<file path="src/rtl/uart_rx_engine.sv">
// uart_rx_engine: oversampling UART receiver with 2-of-3 majority sampling,
// parity/stop checking and a parallel output word with one-cycle status pulses.
module uart_rx_engine #(
   parameter int DATA_WIDTH = 8,
   parameter int PRESCALE_W = 6
) (
   input  logic                  clk,
   input  logic                  rst,
   input  logic                  rx_in,
   input  logic [PRESCALE_W-1:0] prescale,
   input  logic                  par_en,
   input  logic                  par_type,
   input  logic                  stop2,
   output logic [DATA_WIDTH-1:0] rx_data,
   output logic                  data_valid,
   output logic                  par_err,
   output logic                  stop_err,
   output logic                  busy
);
   typedef enum logic [2:0] {IDLE, START, DATA, PARITY, STOP} state_t;
   state_t state, state_nx;
   logic s1, rxs;
   logic [PRESCALE_W-1:0] p, edge_cnt, half;
   logic [3:0] bit_cnt;
   logic [1:0] smp;
   logic [DATA_WIDTH-1:0] sh;
   logic pen, ptype, st2, stop_idx, pend_par, pend_stop;
   logic wrap, decide, maj, last_bit, start, fin, ok;

   assign half = p >> 1;
   assign wrap = edge_cnt == p - PRESCALE_W'(1);
   assign decide = edge_cnt == half + PRESCALE_W'(1);
   assign maj = (smp[0] & smp[1]) | (rxs & (smp[0] | smp[1]));
   assign last_bit = bit_cnt == 4'(DATA_WIDTH - 1);
   assign start = state == IDLE && !rxs;
   assign fin = state == STOP && state_nx == IDLE;
   assign ok = !pend_par && !pend_stop && maj;
   assign busy = state != IDLE;

   always_ff @(posedge clk or negedge rst)
      if (!rst) {rxs, s1} <= 2'b11;
      else {rxs, s1} <= {s1, rx_in};

   always_ff @(posedge clk or negedge rst)
      if (!rst) state <= IDLE;
      else state <= state_nx;

   always_comb begin
      state_nx = state;
      case (state)
         IDLE:    if (!rxs) state_nx = START;
         START:   if (decide && maj) state_nx = IDLE;
                  else if (wrap) state_nx = DATA;
         DATA:    if (wrap && last_bit) state_nx = pen ? PARITY : STOP;
         PARITY:  if (wrap) state_nx = STOP;
         STOP:    if (decide && (!st2 || stop_idx)) state_nx = IDLE;
         default: state_nx = IDLE;
      endcase
   end

   // The frame closes at the final stop-bit decision, so results land half a bit early.
   always_ff @(posedge clk or negedge rst) begin
      if (!rst) begin
         p <= '0;
         pen <= 1'b0;
         ptype <= 1'b0;
         st2 <= 1'b0;
         edge_cnt <= '0;
         bit_cnt <= '0;
         smp <= '0;
         sh <= '0;
         stop_idx <= 1'b0;
         pend_par <= 1'b0;
         pend_stop <= 1'b0;
         rx_data <= '0;
         data_valid <= 1'b0;
         par_err <= 1'b0;
         stop_err <= 1'b0;
      end else begin
         data_valid <= 1'b0;
         par_err <= 1'b0;
         stop_err <= 1'b0;
         edge_cnt <= (state == IDLE || state_nx == IDLE || wrap) ? '0 : edge_cnt + PRESCALE_W'(1);
         if (edge_cnt == half - PRESCALE_W'(1)) smp[0] <= rxs;
         if (edge_cnt == half) smp[1] <= rxs;
         if (start) begin
            p <= (prescale < PRESCALE_W'(6)) ? PRESCALE_W'(6) : prescale;
            pen <= par_en;
            ptype <= par_type;
            st2 <= stop2;
            bit_cnt <= '0;
            stop_idx <= 1'b0;
            pend_par <= 1'b0;
            pend_stop <= 1'b0;
         end
         if (state == DATA && decide) sh <= {maj, sh[DATA_WIDTH-1:1]};
         if (state == DATA && wrap) bit_cnt <= last_bit ? '0 : bit_cnt + 4'd1;
         if (state == PARITY && decide && maj != (^sh ^ ptype)) pend_par <= 1'b1;
         if (state == STOP && decide && !maj) pend_stop <= 1'b1;
         if (state == STOP && wrap) stop_idx <= 1'b1;
         if (fin) begin
            data_valid <= ok;
            par_err <= pend_par;
            stop_err <= pend_stop || !maj;
            if (ok) rx_data <= sh;
         end
      end
   end
endmodule

</file>
<file path="config.mk">
export PLATFORM = ihp-sg13g2
export DESIGN_NAME = uart_rx_engine
export DESIGN_NICKNAME = d
export VERILOG_FILES = /design/src/rtl/uart_rx_engine.sv
export SDC_FILE = /design/constraint.sdc
export NUM_CORES = 1
export LEC_CHECK = 0
export BUFFER_PORTS_ARGS = -buffer_cell sg13g2_buf_4
export CORE_ASPECT_RATIO = 0.7
export CORE_MARGIN = 20
export CORE_UTILIZATION = 40
export DETAILED_ROUTE_END_ITERATION = 6
export PLACE_DENSITY = 0.63
export SLEW_MARGIN = 20
export SYNTH_ARGS = -nofsm -noshare
export SYNTH_HDL_FRONTEND = slang
export SYNTH_SLANG_ARGS = --single-unit
</file>
<file path="constraint.sdc">
create_clock -name clk -period 1.7 [get_ports clk]
set_clock_uncertainty 0.05 [all_clocks]
set_input_delay 0 -clock clk [delete_from_list [all_inputs] [get_ports clk]]
set_output_delay 0 -clock clk [all_outputs]
set_load 0.02 [all_outputs]
</file>
# Word-level counts from Yosys, hierarchy flattened
# Cells that the tools add are included.
[word_totals]
reg_bits = 48
inputBits = 12
out_inout_bits = 12
wordCells = 92
[classes]
add_sub_neg = 5
n_lt_le_gt_ge = 1
eq_ne = 10
n_mux = 20
n_bitwise = 5
reduce_logical = 32
[op_table]
columns = ["operator", "count"]
rows = [
  ["2-to-1 mux 3 bit", 7],
  ["== test 6 bit", 3],
  ["one-hot mux 3 bit (5 select lines)", 1],
  ["logical AND 1 bit", 14],
  ["2-to-1 mux 4 bit", 3],
  ["2-to-1 mux 6 bit", 2],
  ["nonzero test 2 bit", 4],
  ["XOR reduction 8 bit", 1],
  ["2-to-1 mux 1 bit", 7],
  ["adder 5 x 1 -> 6 bit (second input constant)", 1],
  ["adder 6 x 1 -> 6 bit (second input constant)", 1],
  ["== test 3 x 2 -> 1 bit (second input constant)", 2],
  ["== test 6 x 5 -> 1 bit", 1],
  ["zero test 3 bit", 2],
  ["< comparator 6 x 3 -> 1 bit (second input constant)", 1],
  ["subtractor 5 x 1 -> 6 bit (second input constant)", 1],
  ["subtractor 6 x 1 -> 6 bit (second input constant)", 1],
  ["zero test 1 bit", 5],
  ["adder 4 x 1 -> 4 bit (second input constant)", 1],
  ["== test 4 x 3 -> 1 bit (second input constant)", 1],
  ["logical OR 1 bit", 4],
  ["== test 3 x 1 -> 1 bit (second input constant)", 1],
  ["== test 3 bit (second input constant)", 1],
  ["nonzero test 3 bit", 1],
  ["other kinds (5)", 7],
]

# Longest topological paths before layout
# Gate-level depths: netlist (run 1).
[depth]
ltp_word = 10
mapped_depth = 9
mapped_depth_nobuf = 6

# Worst setup path after synthesis (run 1)
# Ideal clock, no wire load.
[synth_path]
path_type = "register to register"
startpoint = "reg edge_cnt[2]"
endpoint = "reg sh[7]"
setup_time_ps = 122
arrival_time_ps = 1259
required_ps = 1528
setup_slack_ps = 269
path_stages_with_launch = 10
n_path_buf = 3
period_less_slack_ps = 1431
cell_sequence = "dfrbpq_1 -> buf_8 -> xnor2_1 -> or2_1 -> mux4_1 -> a221oi_1 -> buf_4 -> and2_1 -> buf_4 -> mux2_1"
[synth_between]
elab_chain_len = 2
[synth_lines]
columns = ["item", "line", "text"]
rows = [
  ["start, declared", "23", "logic [PRESCALE_W-1:0] p, edge_cnt, half;"],
  ["start signal, assigned", "83", "edge_cnt <= (state == IDLE || state_nx == IDLE || wrap) ? '0 : edge_cnt + PRESCALE_W'(1);"],
  ["== test 6 bit", "32", "assign decide = edge_cnt == half + PRESCALE_W'(1);"],
  ["logical AND 1 bit", "96", "if (state == DATA && decide) sh <= {maj, sh[DATA_WIDTH-1:1]};"],
  ["end signal, assigned", "96", ""],
  ["end, declared", "26", "logic [DATA_WIDTH-1:0] sh;"],
]
# No other way between the ends.
# A chain may end at the register's enable or synchronous reset.

# Worst setup path in the final report (run 1)
[layout_path]
startpoint = "reg edge_cnt[3]"
endpoint = "reg edge_cnt[0]"
[layout_between]
elab_chain_len = 8
elab_cells_between_ends = 15
classes_between = "2 x eq/ne; 7 x mux; 6 x reduce/logical"
[layout_lines]
columns = ["item", "line", "text"]
rows = [
  ["== test 6 bit (on tied branches)", "31, 32", ""],
  ["2-to-1 mux 3 bit (tied with other cells)", "53", "else if (wrap) state_nx = DATA;"],
  ["2-to-1 mux 3 bit (on tied branches)", "52, 54, 56", ""],
  ["one-hot mux 3 bit (5 select lines)", "50", "case (state)"],
  ["zero test 3 bit", "83", ""],
  ["logical OR 1 bit", "83", ""],
  ["logical OR 1 bit (*)", "83", ""],
  ["2-to-1 mux 6 bit (*)", "83", ""],
]
# Mark *: on every way between the ends. The rest lies on a longest branch, timed or not.

==> results.md, run 1 <==
- Reg-to-Reg Start: edge_cnt[3]
- Top Ports: 24
- CTS tree: done
- Clock transition at path regs: 0.05 ns
- Fill cells: 673
- HPWL Detailed: 6.14 mm
- CP arrival: 1.68 ns
- Hold path endpoint: rxs
- First-pass GRT wire length: 12.8 mm
- R2r setup slk: 0.09 ns
- Die height: 132 um
- Worst Setup Slack, final: 0.0894 ns
- Hold path start: s1
- Worst stage delay on the critical path: 0.26 ns
- Worst slew margin: 89.0%
- Ordered cell list for the critical path: xor2_1 > xnor2_1 > nand3_1 > a221oi_1 > buf_2 > buf_1 > a221oi_1 > buf_4 > nor2b_1
- Leak: 392 nW
- Worst-path fanout max: 8
- Share of layout cells above drive strength 1: 12.2%
- Comb power frac: 33.2%
- Iter 0 DRT Violations: 59
- Clock Power Share: 11.8%
- DP Area: 5170 um^2
- Hold Path Depth: 0
- Vias per Instance: 6.12
- Worst IR Drop VDD: 4.71 mV
- CTS Buf Count: 9
- WL/cell: 23.9 um
- Sequential Power Share: 55.0%
- Worst Hold Class: reg2reg
- Place WS: 0.0523 ns
- Synth warnings: 1
- H-tree levels: 3
- Area delta synth->final: 15.1%
- Core Area: 11400 um^2
- Clk buf depth: 2
- Min Tclk post-route: 1.61 ns
- Status: finished, final reports clean
- Core Rows: 23
- Antenna violations before repair: 0
- Sw Pwr: 992 uW
- Synth Cell Area: 4790 um^2
- Vias in the first global route: 2202
- Seq/Total Area, Yosys: 49.1%
- Number of max-cap violations: 0
- Most common cell on crit path: a221oi_1
- DR pass1 iterations: 4
- Final Total Pwr: 3.62 mW
- FF-to-FF End: edge_cnt[0]
- Root Buffer: buf_4
- Critical Path Source Type: register
- Required time of the critical path: 1.77 ns
- I/O Buffers: 23
- Largest net degree at the start of global routing: 9
- Mapped Cells: 264
- Pint: 2.63 mW
- Net count after synthesis: 276
- Die width: 171 um
- RSZ-0062 raised after global routing: false
- Drt total wl: 7.80 mm
- Slowest CP cell: dfrbpq_1
- Syn avg cell area: 18.2 um^2
- Max-fanout violation count: 0
- Via Count: 2000
- Slew @ Worst Pin: 0.276 ns
- # Taps: 0
- Clock sink total: 48
- Diode count: 0
- Sw Share: 27.4%
- Pins Over Slew Limit: 0
- Gr usage total: 4.99%
- Fin Hold WS: 0.147 ns
- # setup viols final: 0
- Initial Utilization: 42.2%
- R2r worst-path depth: 9
- Yosys reg bits: 48
- Grt total ovfl: 0
- Worst Path Class, Setup: reg2reg
- Final Cell Area: 5520 um^2
- Pwr/cell area: 656 nW/um^2
- Post-synthesis cell type count: 31
- Die ar.: 22500 um^2
- Final #Nets: 341
- Crit. End Element: register
- Endpoints failing hold: 0
- Post-route ant nets: 0
- Final Wtd Congestion: 0.490
- Setup_tns: 0 ns
- FMAX: 0.621 GHz
- Tcrit/Tclk final: 94.7%
- Skew-Pair Late Insertion Delay: 0.23 ns
- Post-route DRC: 0
what timing repair did:
action,4_1_cts,5_1_grt
setup buffers,0,4
resized for setup,0,1
endpoints found under the setup margin,0,25
hold buffers,11,0
endpoints found under the hold margin,14,0
final cells by class:
| cell class | count | area (um^2) | area share [%] |
|---|---|---|---|
| multi-input combinational | 187 | 2170 | 39.3 |
| timing repair buffer | 66 | 777 | 14.1 |
| sequential | 48 | 2350 | 42.6 |
| clock buffer | 9 | 131 | 2.37 |
| inverter | 17 | 92.5 | 1.68 |
cells by family after synthesis:
| group | share of synthesized area [%] |
|---|---|
| xor+xnor | 7.57 |
| flops | 49.1 |
| mux | 11.4 |
| buf+inv | 5.75 |
| simple gates | 19.2 |
| compound gates | 7.00 |
per-stage QoR:
step                      instances  utilization, %
after floorplan                 264               -
after global placement          303            45.5
after detailed placement        303            45.5
after CTS                       323            48.3
after global routing            327            48.6
final                           327            48.6
cells in the mapped netlist:
library cell | number | area [um^2]
o21ai_1 | 12 | 109
mux2_1 | 28 | 508
buf_1 | 1 | 7.26
nor2b_1 | 12 | 109
and4_1 | 2 | 29.0
nand2b_1 | 9 | 81.6
or4_1 | 1 | 14.5
dfrbpq_1 | 48 | 2350
and3_1 | 2 | 25.4
buf_8 | 3 | 70.8
a21o_1 | 4 | 50.8
or2_1 | 3 | 27.2
or3_1 | 1 | 12.7
nand2_1 | 19 | 138
a22oi_1 | 5 | 54.2
nand4_1 | 5 | 54.4
nand3b_1 | 2 | 25.4
nand3_1 | 10 | 90.7
nor4_1 | 4 | 43.5
inv_1 | 17 | 92.5
nor4_2 | 1 | 21.8
buf_2 | 2 | 18.1
and2_1 | 9 | 81.6
xnor2_1 | 20 | 290
mux4_1 | 1 | 38.1
xor2_1 | 5 | 72.6
buf_4 | 6 | 87.1
a21oi_1 | 7 | 63.5
nor3_1 | 8 | 72.6
a221oi_1 | 4 | 58.1
nor2_1 | 13 | 94.3
how the worst max path moves through the flow:
stage / from / end / slack, ns
after floorplan: edge_cnt[2] / sh[7] / 0.27
after global placement: p[3] / edge_cnt[0] / 0.12
after detailed placement: edge_cnt[3] / edge_cnt[0] / 0.05
after CTS: edge_cnt[3] / edge_cnt[4] / 0.04
after global routing: edge_cnt[2] / edge_cnt[0] / 0.003
final: edge_cnt[3] / edge_cnt[0] / 0.09
sequential cells by signal, summed over array words and instances (netlist names), 2 cells and up:
name	count
bit_cnt	4
edge_cnt	6
p	6
rx_data	8
sh	8
smp	2
state	3
placed cells by master, fill, tap and decap left out:
cell type,n
a21o_1,4
a21oi_1,7
a221oi_1,4
a22oi_1,5
and2_1,8
and2_2,1
and3_1,2
and4_1,2
buf_1,26
buf_2,4
buf_4,33
buf_8,1
dfrbpq_1,48
dlygate4sd3_1,11
inv_1,17
mux2_1,28
mux4_1,1
nand2_1,19
nand2b_1,9
nand3_1,10
nand3b_1,2
nand4_1,5
nor2_1,13
nor2b_1,12
nor3_1,8
nor4_1,4
nor4_2,1
o21ai_1,12
or2_1,3
or3_1,1
or4_1,1
xnor2_1,20
xor2_1,5
routing by layer:
layer   up-vias  wire [um]  GRT usage, %
Metal1     1071          -             -
Metal2      909       3500          10.2
Metal3       20       4230          9.70
Metal4        0         66             0
Metal5        -          0             0
critical path, delay by kind of cell, from the launching register on:
kind | cells | cell delay, ns
buf+inv | 3 | 0.38
compound gates | 2 | 0.28
xor+xnor | 2 | 0.33
simple gates | 2 | 0.20
flops | 1 | 0.26
power groups by stage:
stage | combinational, mW | clock, mW | sequential [mW]
after floorplan | 0.976 | 0 | 1.93
after detailed placement | 1.14 | 0 | 2.01
after global routing | 1.33 | 0.475 | 2.02
final | 1.20 | 0.428 | 1.99
after global placement | 1.11 | 0 | 2.00
after CTS | 1.16 | 0.441 | 1.99
Note: power is estimated with default switching activity, not from simulation.
==> run 2, diff against run 1 <==
--- a/config.mk
+++ b/config.mk
@@ -10,7 +10,6 @@
 export CORE_MARGIN = 20
 export CORE_UTILIZATION = 40
 export DETAILED_ROUTE_END_ITERATION = 6
-export PLACE_DENSITY = 0.63
 export SLEW_MARGIN = 20
 export SYNTH_ARGS = -nofsm -noshare
 export SYNTH_HDL_FRONTEND = slang
==> run 2 against run 1 <==
Count of clock-buffer cells in the layout stayed put; combinational power is 5% lower; hold slack got worse by 0.0021 ns; final cell count fell by 1.2%; sequential share of layout area grew 0.40 points; first-iteration DRC count increased by 25%; wire length increased by 0.46%; critical path depth is 2 lower; design area shrank 0.92%; highest routed layer unchanged.
==> results.md, run 2 (same netlist as run 1, synthesis figures left out) <==
- Vias in the first global route: 2180
- Worst Path Class, Setup: reg2reg
- Pwr/cell area: 651 nW/um^2
- Grt total ovfl: 0
- Worst slew margin: 87.1%
- Critical Path Source Type: register
- Clock transition at path regs: 0.05 ns
- Core Area: 11400 um^2
- Worst Hold Class: reg2reg
- Leading registers by flop count: rx_data x8, sh x8
- Die height: 132 um
- Commonest non-fill, non-tap cell in the layout: dfrbpq_1
- Largest net degree at the start of global routing: 9
- Die ar.: 22500 um^2
- Via Count: 1960
- Setup_tns: 0 ns
- Pins Over Slew Limit: 0
- Reg-to-Reg Start: edge_cnt[3]
- Status: finished, final reports clean
- Post-Layout Cell Count: 323
- Final core occ: 48.2%
- Antenna violations before repair: 0
- Max-fanout violation count: 0
- Initial Utilization: 42.2%
- Number of max-cap violations: 0
- FMAX: 0.627 GHz
- Vias per Instance: 6.07
- Required time of the critical path: 1.76 ns
- First-pass GRT wire length: 12.9 mm
- Drt total wl: 7.84 mm
- R2r setup slk: 0.11 ns
- Fill cells: 656
- Endpoints failing hold: 0
- Diode count: 0
- Iter 0 DRT Violations: 74
- Crit. End Element: register
- Share of layout cells above drive strength 1: 12.1%
- Buffers and inverters on the worst path: 1
- Placed insts: 302
- Most frequent cells in the layout: 48 x dfrbpq_1, 32 x buf_4, 28 x mux2_1
- # setup viols final: 0
- Gr usage total: 5.04%
- HPWL Detailed: 6.08 mm
- Slew @ Worst Pin: 0.325 ns
- CP arrival: 1.66 ns
- Leak: 399 nW
- Hold Path Depth: 0
- Min Tclk post-route: 1.59 ns
- WL/cell: 24.3 um
- Ordered cell list for the critical path: xor2_1 > xnor2_1 > nand3_1 > a221oi_1 > nand4_1 > buf_2 > mux2_1
- Die width: 171 um
- Worst-path fanout max: 8
- R2r worst-path depth: 7
- Hold path endpoint: rxs
- Worst stage delay on the critical path: 0.26 ns
- Top Ports: 24
- Final Total Pwr: 3.56 mW
- CTS Buf Count: 9
- Slowest CP cell: dfrbpq_1
- Core Rows: 23
- Clock sink total: 48
- DR pass1 iterations: 4
- Clk buf depth: 2
- FF-to-FF End: rx_data[4]
- Tcrit/Tclk final: 93.8%
- Final Wtd Congestion: 0.488
- I/O Buffers: 23
- Worst IR Drop VDD: 4.63 mV
- Area delta synth->final: 14.1%
- CTS tree: done
- Hold path start: s1
- # Taps: 0
- H-tree levels: 3
- Post-route DRC: 0
- Final #Nets: 337
- Crit-path leading delay family: XOR/XNOR gates
- Root Buffer: buf_4
- Post-route ant nets: 0
- Skew-Pair Late Insertion Delay: 0.23 ns
- RSZ-0062 raised after global routing: false
==> run 2: layout make-up <==
type                    instances  area, um^2  area share [%]
clock buffers                   9         131            2.39
inverters                      17        92.5            1.69
multi-input cells             187        2170            39.6
flip-flops and latches         48        2350            43.0
repair buffers                 62         726            13.3
==> run 2: metal layers <==
layer	wire length, um	track usage (%)	up-vias
Metal3	4290	9.79	17
Metal2	3480	10.3	879
Metal1	-	-	1064
Metal4	68	0	0
Metal5	0	0	-
==> run 2: power by group <==
part,internal (mW),total (mW),switching [mW]
registers,1.82,1.99,0.169
clock network,0.195,0.435,0.240
logic,0.576,1.14,0.565
==> run 2: how the worst max path moves through the flow <==
stage | startpoint | endpoint | slack, ns | depth (start not counted)
5_1_grt | p[2] | rx_data[3] | 0.01 | 7
3_5_place_dp | p[2] | edge_cnt[2] | 0.1 | 7
3_3_place_gp | edge_cnt[3] | edge_cnt[0] | 0.1 | 7
6_report | edge_cnt[3] | rx_data[4] | 0.11 | 7
4_1_cts | edge_cnt[3] | edge_cnt[0] | 0.08 | 7
2_1_floorplan | edge_cnt[2] | sh[7] | 0.27 | 9
==> run 2: what timing repair did <==
item / 4_1_cts / 5_1_grt
hold buffers: 11 / 0
resized for setup: 0 / 2
setup buffers: 0 / 1
endpoints found under the setup margin: 0 / 7
hold endpoints to repair: 13 / 0
==> run 2: metrics by stage <==
stage / hold slack [ns] / cell area, um^2 / worst slack, ns
after floorplan: 0.000838 / 4790 / 0.269
after global placement: 0.0744 / 5150 / 0.0994
after detailed placement: 0.0779 / 5150 / 0.0979
after CTS: 0.146 / 5460 / 0.0751
after global routing: 0.147 / 5470 / 0.0112
final: 0.145 / 5470 / 0.106
==> run 3, diff against run 2 <==
--- a/config.mk
+++ b/config.mk
@@ -7,7 +7,7 @@
 export LEC_CHECK = 0
 export BUFFER_PORTS_ARGS = -buffer_cell sg13g2_buf_4
 export CORE_ASPECT_RATIO = 0.7
-export CORE_MARGIN = 20
+export CORE_MARGIN = 22
 export CORE_UTILIZATION = 40
 export DETAILED_ROUTE_END_ITERATION = 6
 export SLEW_MARGIN = 20
==> constraint.sdc (replaced) <==
create_clock -name clk -period 1.68 [get_ports clk]
set_clock_uncertainty 0.05 [all_clocks]
set_input_delay 0 -clock clk [delete_from_list [all_inputs] [get_ports clk]]
set_output_delay 0 -clock clk [all_outputs]
set_load 0.02 [all_outputs]
==> run 3 against run 2 <==
Via count is 1.4% higher; maximum frequency increased by 1.9%; die area grew 5.5%; total power rose by 2.1%; clock power fell by 1%; sequential cell count is the same; sequential power is essentially flat; sequential share of layout area shrank 0.49 points; worst setup slack gained 0.0095 ns; global-route usage fell by 0.26 points; design area rose by 1.2%; count of clock-buffer cells in the layout stayed put.
==> results.md, run 3 (same netlist as run 1, synthesis figures left out) <==
- Critical Path Source Type: register
- Clock transition at path regs: 0.04 ns
- Final Total Pwr: 3.64 mW
- Core Area: 11800 um^2
- Root Buffer: buf_4
- Most common cell on crit path: buf_1
- Worst stage delay on the critical path: 0.21 ns
- FMAX: 0.639 GHz
- Grt total ovfl: 0
- CP arrival: 1.63 ns
- Crit-path leading delay family: buffers and inverters
- # setup viols final: 0
- Slowest CP cell: dfrbpq_1
- Post-route DRC: 0
- H-tree levels: 3
- Final Wtd Congestion: 0.486
- HPWL Detailed: 6.13 mm
- Final core occ: 46.7%
- Placed insts: 306
- Post-Layout Cell Count: 331
- Worst Hold Class: reg2reg
- CTS Buf Count: 9
- Die ar.: 23700 um^2
- Clock sink total: 48
- Required time of the critical path: 1.74 ns
- Drt total wl: 7.82 mm
- Number of max-cap violations: 0
- Die height: 136 um
- DR pass1 iterations: 4
- Pins Over Slew Limit: 0
- # Taps: 0
- Tcrit/Tclk final: 93.1%
- Iter 0 DRT Violations: 85
- Skew-Pair Late Insertion Delay: 0.23 ns
- Status: finished, final reports clean
- Ordered cell list for the critical path: buf_1 > xor2_1 > mux2_1 > a21oi_1 > nor3_1 > a221oi_1 > buf_1 > nor2b_1
- Diode count: 0
- WL/cell: 23.6 um
- Max-fanout violation count: 0
- Worst slew margin: 90.0%
- Worst Path Class, Setup: reg2reg
- Most frequent cells in the layout: 47 x dfrbpq_1, 32 x buf_4, 32 x buf_1
- Endpoints failing hold: 0
- Gr usage total: 4.77%
- Final #Nets: 345
- Pwr/cell area: 657 nW/um^2
- Top Ports: 24
- Die width: 175 um
- Min Tclk post-route: 1.56 ns
- I/O Buffers: 23
- Antenna violations before repair: 0
- CTS tree: done
- Clk buf depth: 2
- Core Rows: 24
- Via Count: 1988
- Vias in the first global route: 2201
- First-pass GRT wire length: 12.8 mm
- Initial Utilization: 40.5%
- Share of layout cells above drive strength 1: 11.8%
- Crit. End Element: register
- Leading registers by flop count: rx_data x8, sh x8
- Worst-path fanout max: 6
- Area delta synth->final: 15.5%
- Leak: 426 nW
- Commonest non-fill, non-tap cell in the layout: dfrbpq_1
- Largest net degree at the start of global routing: 9
- Post-route ant nets: 0
- Vias per Instance: 6.01
- Slew @ Worst Pin: 0.251 ns
- Buffers and inverters on the worst path: 2
- Worst IR Drop VDD: 6.30 mV
-- run 3: changes by cell type in the layout (fill, tap and decap cells not counted), sizes merged --
cell	change
buf	+8
-- run 3: routing by layer --
layer	part of all wire, %	wire [um]	global-route usage (%)	vias to the layer above
Metal2	47	3650	10.4	881
Metal3	52	4090	8.88	26
Metal1	-	-	-	1081
Metal5	0	0	0	-
Metal4	0.88	69	0	0
-- run 3: path summary, 6_finish.rpt --
kind                              from          end  slack [ns]  cells past startpoint
max                        edge_cnt[3]  edge_cnt[0]        0.12                      8
min                                 s1          rxs        0.15                      0
max reg2reg                edge_cnt[3]  edge_cnt[0]        0.12                      8
min reg2reg                         s1          rxs        0.15                      0
max in group asynchronous          rst  edge_cnt[1]        0.84                      4
min in group asynchronous          rst        sh[2]        0.29                      2
-- run 3: through the flow --
stage	TNS [ns]	setup WS [ns]	instance area [um^2]	hold WS, ns
floorplan	0	0.249	4790	0.000838
global placement	0	0.0780	5170	0.0743
detailed placement	0	0.0930	5170	0.0717
CTS	0	0.0799	5480	0.151
global route	-0.00596	-0.00596	5540	0.159
finish	0	0.115	5540	0.149
-- run 3: area by class of cell --
class,instances,area (um^2)
clock buffers,9,131
flip-flops and latches,48,2350
fillers,693,6310
repair buffers,70,782
inverters,17,92.5
multi-input cells,187,2180
-- run 3: timing repair --
action                                  CTS  global route
hold buffers                             11             0
setup buffers                             0             5
endpoints found under the hold margin    11             0
endpoints found under the setup margin    0            25
gates resized for setup                   0             3
-- run 3: worst reg2reg max path, stage delays in order, from the launching register on --
cell,delay [ns]
dfrbpq_1,0.21
buf_1,0.16
xor2_1,0.18
mux2_1,0.19
a21oi_1,0.18
nor3_1,0.11
a221oi_1,0.11
buf_1,0.15
nor2b_1,0.11
-- run 3: report_power, final --
group / switching [mW] / internal (mW)
Clock: 0.233 / 0.197
Combinational: 0.607 / 0.601
Sequential: 0.159 / 1.84
